--- src/rtl/ota_bitstream_decimator_if.sv ---
// Bus between the OTA bitstream decimator and its controller/readout logic.
interface ota_bitstream_decimator_if #(
  parameter int unsigned WIN_LOG2 = 8
);
  logic                ena;
  logic                clr;
  logic                bit_in;
  logic [WIN_LOG2:0]   sample_out;
  logic                sample_valid;
  logic                stuck_hi;
  logic                stuck_lo;
  logic                busy;

  modport master (
    output ena, clr, bit_in,
    input  sample_out, sample_valid, stuck_hi, stuck_lo, busy
  );

  modport slave (
    input  ena, clr, bit_in,
    output sample_out, sample_valid, stuck_hi, stuck_lo, busy
  );
endinterface

--- src/rtl/ota_bitstream_decimator.sv ---
// Synchronizes the asynchronous OTA comparator bitstream and decimates it into
// ones-counts over fixed 2^WIN_LOG2-cycle windows, with stuck-high/low flags.
module ota_bitstream_decimator #(
  parameter int unsigned WIN_LOG2    = 8,
  parameter int unsigned SYNC_STAGES = 2
) (
  input  logic                     clk,
  input  logic                     rst_n,
  ota_bitstream_decimator_if.slave bus
);

  localparam int unsigned SW = WIN_LOG2 + 1;
  localparam int unsigned FW = (SYNC_STAGES > 2) ? $clog2(SYNC_STAGES) : 1;
  localparam logic [SW-1:0] FULL_CNT = SW'(1) << WIN_LOG2;
  localparam logic [FW-1:0] FLUSH_LAST = FW'(SYNC_STAGES - 1);

  typedef enum logic [1:0] {
    IDLE  = 2'd0,
    FLUSH = 2'd1,
    RUN   = 2'd2,
    PAUSE = 2'd3
  } state_t;

  state_t                 state_q, state_d;
  logic [SYNC_STAGES-1:0] sync_q;
  logic [FW-1:0]          flush_q, flush_d;
  logic [WIN_LOG2-1:0]    win_q, win_d;
  logic [WIN_LOG2-1:0]    acc_q, acc_d;
  logic [SW-1:0]          sample_q;
  logic                   valid_q, stuck_hi_q, stuck_lo_q, busy_q;
  logic                   bit_s_c;
  logic                   win_end_c;
  logic [SW-1:0]          sum_c;

  assign bit_s_c = sync_q[SYNC_STAGES-1];
  // acc never exceeds 2^WIN_LOG2-1, so the final sum always fits SW bits
  assign sum_c   = SW'(acc_q) + SW'(bit_s_c);

  // Next-state, window counter and accumulator update
  always_comb begin
    state_d   = state_q;
    flush_d   = flush_q;
    win_d     = win_q;
    acc_d     = acc_q;
    win_end_c = 1'b0;
    if (bus.clr) begin
      state_d = IDLE;
      flush_d = '0;
      win_d   = '0;
      acc_d   = '0;
    end else begin
      case (state_q)
        IDLE: begin
          if (bus.ena) begin
            state_d = FLUSH;
            flush_d = '0;
          end
        end
        FLUSH: begin
          if (!bus.ena) begin
            state_d = IDLE;
          end else if (flush_q == FLUSH_LAST) begin
            state_d = RUN;
            win_d   = '0;
            acc_d   = '0;
          end else begin
            flush_d = flush_q + 1'b1;
          end
        end
        RUN, PAUSE: begin
          // The resuming edge out of PAUSE counts; the pausing edge does not
          if (!bus.ena) begin
            state_d = PAUSE;
          end else begin
            state_d = RUN;
            win_d   = win_q + 1'b1;
            if (win_q == '1) begin
              win_end_c = 1'b1;
              acc_d     = '0;
            end else begin
              acc_d = acc_q + WIN_LOG2'(bit_s_c);
            end
          end
        end
        default: state_d = IDLE;
      endcase
    end
  end

  // State, synchronizer and registered outputs
  always_ff @(posedge clk) begin
    if (!rst_n) begin
      state_q    <= IDLE;
      sync_q     <= '0;
      flush_q    <= '0;
      win_q      <= '0;
      acc_q      <= '0;
      sample_q   <= '0;
      valid_q    <= 1'b0;
      stuck_hi_q <= 1'b0;
      stuck_lo_q <= 1'b0;
      busy_q     <= 1'b0;
    end else begin
      state_q <= state_d;
      sync_q  <= {sync_q[SYNC_STAGES-2:0], bus.bit_in};
      flush_q <= flush_d;
      win_q   <= win_d;
      acc_q   <= acc_d;
      valid_q <= win_end_c;
      busy_q  <= (state_d == FLUSH) || (state_d == RUN);
      if (win_end_c) begin
        sample_q   <= sum_c;
        stuck_hi_q <= (sum_c == FULL_CNT);
        stuck_lo_q <= (sum_c == '0);
      end
    end
  end

  assign bus.sample_out   = sample_q;
  assign bus.sample_valid = valid_q;
  assign bus.stuck_hi     = stuck_hi_q;
  assign bus.stuck_lo     = stuck_lo_q;
  assign bus.busy         = busy_q;

endmodule

--- src/flat_wrapper.sv ---
// flat-port wrapper written by rule: the top's interface ports become plain ports
module ota_bitstream_decimator_flat 
#(
  parameter int unsigned WIN_LOG2    = 8,
  parameter int unsigned SYNC_STAGES = 2
)
  (clk, rst_n, bus_ena, bus_clr, bus_bit_in, bus_sample_out, bus_sample_valid, bus_stuck_hi, bus_stuck_lo, bus_busy);
  ota_bitstream_decimator_if #(.WIN_LOG2(WIN_LOG2)) bus_i ();
  input  logic clk;
  input  logic rst_n;
  input wire logic [$bits(bus_i.ena)-1:0] bus_ena;
  input wire logic [$bits(bus_i.clr)-1:0] bus_clr;
  input wire logic [$bits(bus_i.bit_in)-1:0] bus_bit_in;
  output wire logic [$bits(bus_i.sample_out)-1:0] bus_sample_out;
  output wire logic [$bits(bus_i.sample_valid)-1:0] bus_sample_valid;
  output wire logic [$bits(bus_i.stuck_hi)-1:0] bus_stuck_hi;
  output wire logic [$bits(bus_i.stuck_lo)-1:0] bus_stuck_lo;
  output wire logic [$bits(bus_i.busy)-1:0] bus_busy;
  assign bus_i.ena = bus_ena;
  assign bus_i.clr = bus_clr;
  assign bus_i.bit_in = bus_bit_in;
  assign bus_sample_out = bus_i.sample_out;
  assign bus_sample_valid = bus_i.sample_valid;
  assign bus_stuck_hi = bus_i.stuck_hi;
  assign bus_stuck_lo = bus_i.stuck_lo;
  assign bus_busy = bus_i.busy;
  ota_bitstream_decimator #(.WIN_LOG2(WIN_LOG2), .SYNC_STAGES(SYNC_STAGES)) u_core (.clk(clk), .rst_n(rst_n), .bus(bus_i));
endmodule
--- config.mk ---
export PLATFORM = ihp-sg13g2
export DESIGN_NAME = ota_bitstream_decimator_flat
export DESIGN_NICKNAME = d
export VERILOG_FILES = /design/src/rtl/ota_bitstream_decimator_if.sv /design/src/rtl/ota_bitstream_decimator.sv /design/src/flat_wrapper.sv
export SDC_FILE = /design/constraint.sdc
export NUM_CORES = 1
export LEC_CHECK = 0
export BUFFER_PORTS_ARGS = -buffer_cell sg13g2_buf_2
export CORE_ASPECT_RATIO = 0.75
export CORE_MARGIN = 24
export CORE_UTILIZATION = 52
export DETAILED_ROUTE_END_ITERATION = 8
export PLACE_DENSITY = 0.71
export SETUP_SLACK_MARGIN = 0.5
export SYNTH_ARGS = -nofsm -noshare
export SYNTH_HDL_FRONTEND = slang
export SYNTH_SLANG_ARGS = --single-unit
--- constraint.sdc ---
create_clock -name clk -period 1.75 [get_ports clk]
set_input_delay 0.0875 -clock clk [delete_from_list [all_inputs] [get_ports clk]]
set_output_delay 0.0875 -clock clk [all_outputs]
set_load 0.02 [all_outputs]
* Word-level counts from Yosys, hierarchy flattened *
Cells that the tools add are included.

storage, ports and cells
  input bits = 5
  flip-flop bits (word level) = 34

operators by class
  equal/unequal tests = 11
  $add $sub $neg = 4
  mux-type cells = 21
  reduce and logical (&&, ||, !) cells = 9
  bitwise gates (word level) = 1

operators by type and width
  cell                   number
  $mux W8                5
  $pmux W8 S2            2
  $add A8 B1 Y9          1
  $eq A9 B9 Y1 const B   1
  $logic_not A9 Y1       1
  $add A8 B1 Y8          1
  $add A8 B1 Y8 const B  1
  $eq A8 B8 Y1 const B   1
  $mux W1                8
  $mux W2                4
  $eq A2 B2 Y1 const B   3
  $ne A2 B2 Y1 const B   3
  $pmux W2 S3            1
  $eq A2 B1 Y1 const B   2
  $reduce_and A4 Y1      1
  $reduce_bool A2 Y1     2
  $reduce_or A2 Y1       2
  $reduce_and A3 Y1      1
  $logic_not A2 Y1       1
  $ne A2 B1 Y1 const B   1
  $pmux W1 S2            1
  $add A1 B1 Y1 const B  1
  $logic_or A1 B1 Y1     1
  $not A1 Y1             1

* Logic depth before layout (Yosys ltp) *
Gate-level depths: netlist (run 1).

  word-level depth = 6
  depth in mapped cells = 7

* Worst setup path before layout (run 1) *
OpenSTA, ideal clock, no wires.

  path kind = reg-to-reg
  start point = register u_core.win_q[1]
  end point = register u_core.stuck_lo_q, in the netlist u_core.bus.stuck_lo
  period minus slack after synthesis = 1,015 ps
  setup time = 125 ps
  stages on the path, launching flop included = 8
  arrival time = 889 ps
  path slack = 735 ps
  cells stage by stage = dfrbpq_1 > and3_1 > buf_8 > and4_1 > buf_8 > buf_16 > nand4_1 > a21oi_1

between the ends
  longest elaborated chain between the ends = 5

ends and longest elaborated chain
  element                   RTL line                        RTL
  start: declaration        ota_bitstream_decimator.sv:27   logic [WIN_LOG2-1:0] win_q, win_d;
  start signal: assignment  ota_bitstream_decimator.sv:107  win_q <= win_d;
  $eq A8 B8 Y1              ota_bitstream_decimator.sv:77   if (win_q == '1) begin
  $mux W1                   ota_bitstream_decimator.sv:77
  $mux W1                   ota_bitstream_decimator.sv:72   if (!bus.ena) begin
  $mux W1                   ota_bitstream_decimator.sv:52   case (state_q)
  $mux W1                   ota_bitstream_decimator.sv:46   if (bus.clr) begin
  end signal: assignment    ota_bitstream_decimator.sv:114  stuck_lo_q <= (sum_c == '0);
  end: declaration          ota_bitstream_decimator.sv:30   logic valid_q, stuck_hi_q, stuck_lo_q, busy_q;

Every way passes these cells.
A chain may end at the register's enable or synchronous reset.

* Worst setup path after layout (run 1) *
  start point = register u_core.state_q[1]
  end point = register u_core.acc_q[4]

between the ends
  longest elaborated chain between the ends = 4
  elaborated cells between the ends (all ways) = 10
  those cells by class = 6 x eq/ne; 1 x mux; 3 x reduce/logical

ends and longest elaborated chain
  element                                                              RTL line                        RTL
  start: declaration                                                   ota_bitstream_decimator.sv:24   state_t state_q, state_d;
  start signal: assignment                                             ota_bitstream_decimator.sv:104  state_q <= state_d;
  $eq A2 B2 Y1                                                         ota_bitstream_decimator.sv:52
  $reduce_or A2 Y1                                                     ota_bitstream_decimator.sv:52
  $ne A2 B2 Y1 (no source line) or $reduce_bool A2 Y1 (tied branches)  --
  $reduce_and A4 Y1 (no source line)                                   --
  end signal: assignment                                               ota_bitstream_decimator.sv:97   acc_q <= '0;
  end signal: assignment                                               ota_bitstream_decimator.sv:108  acc_q <= acc_d;
  end: declaration                                                     ota_bitstream_decimator.sv:28   logic [WIN_LOG2-1:0] acc_q, acc_d;

Parallel ways exist; a longest one is shown, timed or not.

==> flow_summary.json, run 1 <==
{
  "dieWidth_um": 138,
  "tightest_slew_ns": 0.335,
  "path_cells": "nand2_1 > a21oi_2 > buf_1 > nand4_1 > a22oi_1",
  "max_freq_mhz": 855,
  "cts_tree": "built",
  "grt_pass1_wl_mm": 8.55,
  "fin_crit_sh": 0.668,
  "yosysSeqAreaShare": 0.512,
  "yosys_warnings": 1,
  "post-route-util": 0.630,
  "dr.max_layer_used": "Metal4",
  "hold_depth": 2,
  "clock_latency_ns": 0.22,
  "max_stage_delay_ns": 0.24,
  "cp_top_family": "simple AND/OR/NAND/NOR gates",
  "finalSetupTns_ns": 0,
  "drt_iter0_drc": 109,
  "wl_metal2_mm": 2.78,
  "crit_required_ns": 1.85,
  "outcome": "finished, final reports clean",
  "arrival_ns": 1.27,
  "numPortBuffers": 17,
  "dr_wl_metal4_um": 168,
  "routed-via-count": 1418,
  "cellPowerDensity_nw_per_um2": 406,
  "dieArea_um2": 15900,
  "cts-root-buf": "buf_4",
  "viasPerCell": 5.65,
  "p_leak_nw": 142,
  "worst-path-buf-inv": 1,
  "taps": 0,
  "r2r-start": "u_core.state_q[1]$_SDFF_PN0_",
  "grt_overflow": 0,
  "cpMaxStageDelayCell": "dfrbpq_1",
  "fin_cells": 251,
  "syn_to_final_growth_pct": 15.1,
  "syn_area_um2": 3160,
  "clockBufferDepth": 2,
  "dp_hpwl_mm": 4.05,
  "drtPass1Iterations": 4,
  "ioPinCount": 18,
  "grt_pass1_vias": 1407,
  "initial_core_util": 0.548,
  "drc": 0,
  "rows": 17,
  "final_cell_mix": "dfrbpq_1 (33), tiehi (33), buf_2 (18), inv_1 (17), a21oi_1 (17)",
  "setup-violations-final": 0,
  "maxCapViolCount": 0,
  "min_from": "bus_bit_in",
  "hp-class": "in2reg",
  "antenna_found_initial": 0,
  "rr_worst_depth": 5,
  "critical_path_peak_fanout": 8,
  "cts_buffers": 9,
  "critical_path.startpoint_type": "flop",
  "reg2reg_to": "u_core.acc_q[4]$_SDFFE_PP0P_",
  "ff2ff_setup_slack_ns": 0.58,
  "nets": 251,
  "cts_sinks": 33,
  "core_um2": 5770,
  "routabilityCongestion": 0.481,
  "htreeDepth": 3,
  "syn-instance-count": 187,
  "diodes": 0,
  "route.metal3.wl_mm": 2.29,
  "grt_max_degree": 9,
  "syn_area_per_cell_um2": 16.9,
  "drt-total-wl_mm": 5.24,
  "slew_headroom": 0.866,
  "drv_fanout": 0,
  "clkTransAtPathRegs_ns": 0.04,
  "ant_nets": 0,
  "final_max_slew_viol_count": 0,
  "finalCriticalPeriod_ns": 1.17,
  "yosysUniqueCellTypes": 28,
  "drive_gt1_frac": 0.124,
  "whs_endpoint": "u_core.sync_q[0]$_SDFF_PN0_",
  "rsz0062_at_grt": "yes",
  "finalClockSkew_ns": 0.00445,
  "ys_ff_latch": 33,
  "placed_cells": 235,
  "wl_per_cell_um": 20.9,
  "ir_worst_vdd_uv": 3320,
  "hold_violations": 0,
  "grt_usage": 0.0468,
  "die_h_um": 116,
  "endpoint_kind": "flop",
  "criticalPathCategory": "reg2reg"
}
[per-layer routing]
layer	up-vias	track usage
Metal1	761	-
Metal5	-	0
Metal2	618	0.121
Metal3	39	0.0716
Metal4	0	0.000566
[worst reg2reg max path, delay by kind of cell (launching register included)]
| family | cells | stage delay (ns) |
|---|---|---|
| buffers and inverters | 1 | 0.20 |
| AOI/OAI and AO/OA | 2 | 0.29 |
| and+or+nand+nor | 2 | 0.32 |
| DFF | 1 | 0.24 |
[final cells by class]
class	count	area, µm²
multi-input cells	133	1340
clock buffers	9	131
tie cells	33	240
inverters	10	54.4
repair buffers	26	221
clock inverters	7	38.1
fillers	325	2130
flip-flops and latches	33	1620
[kinds of logic (layout without fill, tap and decap cells)]
group / count (synthesis) / in the layout / share of synthesized area
AOI/OAI and AO/OA: 34 / 34 / 0.102
muxes: 1 / 1 / 0.00574
DFF: 33 / 33 / 0.512
and+or+nand+nor: 85 / 85 / 0.253
other: 1 / 33 / 0.00230
xor gates and xnor gates: 13 / 13 / 0.0597
buffers and inverters: 20 / 52 / 0.0649
[cells in the mapped netlist, drive strengths merged]
master  instances  area, µm²
tiehi           1       7.26
nand4          11        120
a21oi          18        163
and2           10       90.7
dfrbpq         33       1620
and4            4       59.9
buf            10        151
xnor2           5       72.6
nor2           17        127
xor2            8        116
nor4            1       10.9
nand3          12        109
nand2          10       72.6
nor2b           2       18.1
and3            5       63.5
inv            10       54.4
mux2            1       18.1
nand3b          3       38.1
a22oi           6       65.1
a21o            1       12.7
nand2b          7       63.5
nor3            3       27.2
o21ai           9       81.6
[how the worst max path moves through the flow]
| stage | from | end | slack (ns) | depth (start not counted) |
|---|---|---|---|---|
| floorplan | u_core.win_q[1]$_SDFFE_PP0P_ | u_core.bus.stuck_lo$_SDFFE_PN0P_ | 0.74 | 7 |
| global placement | u_core.win_q[0]$_SDFFE_PP0P_ | u_core.bus.stuck_hi$_SDFFE_PN0P_ | 0.57 | 5 |
| detailed placement | u_core.win_q[2]$_SDFFE_PP0P_ | u_core.bus.stuck_hi$_SDFFE_PN0P_ | 0.52 | 5 |
| CTS | u_core.state_q[1]$_SDFF_PN0_ | u_core.acc_q[4]$_SDFFE_PP0P_ | 0.51 | 5 |
| global route | u_core.state_q[1]$_SDFF_PN0_ | u_core.acc_q[4]$_SDFFE_PP0P_ | 0.49 | 5 |
| finish | u_core.state_q[1]$_SDFF_PN0_ | u_core.acc_q[4]$_SDFFE_PP0P_ | 0.58 | 5 |
[repair_timing]
action                     4_1_cts  5_1_grt
cloned                           0        0
gates resized for setup          1        2
setup endpoints to repair        1        5
setup buffers                    0        0
hold buffers                     0        0
[per-stage QoR]
stage | total power [mW] | worst slack [ns] | hold WS, ns | area (µm²)
after floorplan | 1.09 | 0.735 | 0.179 | 3390
after global placement | 1.10 | 0.573 | 0.245 | 3460
after detailed placement | 1.10 | 0.519 | 0.248 | 3460
after CTS | 1.49 | 0.510 | 0.0122 | 3630
after global routing | 1.53 | 0.488 | 0.00221 | 3640
final | 1.48 | 0.581 | 0.0214 | 3640
[power breakdown]
part           total, mW  switching [mW]  internal, mW
registers           1.04         0.00930          1.03
logic             0.0493          0.0331        0.0161
clock network      0.384           0.184         0.200
total               1.48           0.226          1.25
[state kept, by name, summed over array words and instances (netlist names)]
signal                   cells
u_core.bus.busy              1
u_core.bus.sample_valid      1
u_core.state_q               2
u_core.win_q                 8
u_core.bus.sample_out        8
u_core.acc_q                 8
u_core.sync_q                2
u_core.flush_q               1
u_core.bus.stuck_lo          1
u_core.bus.stuck_hi          1
Power figures use the tool's default switching activity.
==> inputs of run 2 (changes only) <==
--- a/config.mk
+++ b/config.mk
@@ -10,7 +10,7 @@
 export CORE_MARGIN = 24
 export CORE_UTILIZATION = 52
 export DETAILED_ROUTE_END_ITERATION = 8
-export PLACE_DENSITY = 0.71
+export PLACE_DENSITY = 0.74
 export SETUP_SLACK_MARGIN = 0.5
 export SYNTH_ARGS = -nofsm -noshare
 export SYNTH_HDL_FRONTEND = slang
==> constraint.sdc (replaced) <==
create_clock -name clk -period 1 [get_ports clk]
set_input_delay 0.05 -clock clk [delete_from_list [all_inputs] [get_ports clk]]
set_output_delay 0.05 -clock clk [all_outputs]
set_load 0.02 [all_outputs]
==> flow_summary.json, run 2 (synthesized netlist as in run 1, its figures left out) <==
{
  "outcome": "finished, violations left",
  "violations": "negative setup slack",
  "clock_latency_ns": 0.23,
  "diodes": 0,
  "ff2ff_setup_slack_ns": -0.04,
  "grt_max_degree": 9,
  "viasPerCell": 5.44,
  "clockBufferDepth": 2,
  "max_freq_mhz": 962,
  "tightest_slew_ns": 0.197,
  "taps": 0,
  "routed-via-count": 1573,
  "hold_violations": 0,
  "syn_to_final_growth_pct": 38.4,
  "grt_pass1_wl_mm": 9.91,
  "finalSetupTns_ns": -0.0533,
  "dp_hpwl_mm": 4.08,
  "htreeDepth": 3,
  "setup-violations-final": 4,
  "cellPowerDensity_nw_per_um2": 600,
  "rows": 17,
  "grt_usage": 0.0549,
  "fin_crit_sh": 1.04,
  "antenna_found_initial": 0,
  "finalCriticalPeriod_ns": 1.04,
  "final_max_slew_viol_count": 0,
  "drive_gt1_frac": 0.263,
  "nets": 289,
  "numPortBuffers": 17,
  "grt_pass1_vias": 1625,
  "criticalPathCategory": "reg2reg",
  "ant_nets": 0,
  "rsz0062_at_grt": "yes",
  "dp_slack_ns": -0.0296,
  "core_um2": 5770,
  "drtPass1Iterations": 4,
  "finalClockSkew_ns": 0.00669,
  "power.total_mw": 2.62,
  "setup_ws_ns": -0.0392,
  "drc": 0,
  "busiest_layer": "Metal2",
  "grt_overflow": 0,
  "critical_path.startpoint_type": "flop",
  "cts_tree": "built",
  "crit_required_ns": 1.11,
  "n_fill_cell": 249,
  "routabilityCongestion": 0.474,
  "ir_worst_vdd_uv": 9060,
  "cts-root-buf": "buf_4",
  "arrival_ns": 1.15,
  "initial_core_util": 0.548,
  "cts_buffers": 9,
  "cts_sinks": 33,
  "drv_fanout": 0,
  "metal2_usage": 0.143,
  "dr_wl_metal4_um": 154,
  "wl_per_cell_um": 21.2,
  "hp-class": "in2reg",
  "endpoint_kind": "flop",
  "die_h_um": 116,
  "p_leak_nw": 123,
  "dieArea_um2": 15900,
  "ioPinCount": 18,
  "maxCapViolCount": 0,
  "slew_headroom": 0.922,
  "route.metal3.wl_mm": 2.59,
  "grt_util_metal3": 0.0834,
  "critical_path_peak_fanout": 5,
  "groute.layer.metal4.usage": 0,
  "drt-total-wl_mm": 6.14,
  "hold_slack_ns": 0.0254,
  "clkTransAtPathRegs_ns": 0.04,
  "drt_iter0_drc": 117,
  "final_cell_mix": "buf_1 (33), tiehi (33), buf_8 (23), dfrbpq_2 (22)",
  "dieWidth_um": 138,
  "wl_metal2_mm": 3.37
}
run 2: cell count changes in the layout (fill, tap and decap cells not counted), sizes merged:
cell / change
buf: +37
dlygate4sd3: +1
run 2: power breakdown:
group / internal, mW / total [mW] / switching (mW)
Sequential: 1.81 / 1.83 / 0.0128
Combinational: 0.0400 / 0.110 / 0.0699
Clock: 0.350 / 0.686 / 0.336
run 2: path summary, 6_finish.rpt:
check,startpoint,to,cells after the start
max,u_core.win_q[5]$_SDFFE_PP0P_,u_core.bus.stuck_lo$_SDFFE_PN0P_,5
min,rst_n,u_core.bus.stuck_hi$_SDFFE_PN0P_,3
max reg2reg,u_core.win_q[5]$_SDFFE_PP0P_,u_core.bus.stuck_lo$_SDFFE_PN0P_,5
min reg2reg,u_core.sync_q[0]$_SDFF_PN0_,u_core.sync_q[1]$_SDFF_PN0_,1
run 2: area by class of cell:
type	instances	area [µm²]	area share
inverters	10	67.1	0.0154
flip-flops and latches	33	1660	0.379
clock buffers	9	131	0.0299
repair buffers	64	862	0.197
clock inverters	7	38.1	0.00872
multi-input cells	133	1380	0.315
tie cells	33	240	0.0548
run 2: critical path, stage by stage, from the launching register on:
cell and delay, ns:
dfrbpq_2 0.19, and4_2 0.18, and4_2 0.25, buf_1 0.11, nand4_1 0.10, a21oi_1 0.08
run 2: stage by stage:
stage                     instance area, µm²  instances   util
after floorplan                         3510        219      -
after global placement                  3650        254  0.632
after detailed placement                3650        254  0.632
after CTS                               4220        283  0.732
after global routing                    4370        289  0.758
final                                   4370        289  0.758
run 2: per-layer routing:
layer   vias up  share of wire
Metal4        6          0.025
Metal3       38           0.42
Metal2      690           0.55
Metal5        -         0.0039
Metal1      839              -
run 2: what timing repair did:
action | CTS | global route
setup buffers | 12 | 6
pin swaps | 14 | 13
endpoints found under the hold margin | 1 | 0
cloned | 0 | 0
gates resized for setup | 40 | 17
hold buffers | 1 | 0
setup endpoints to repair | 43 | 43
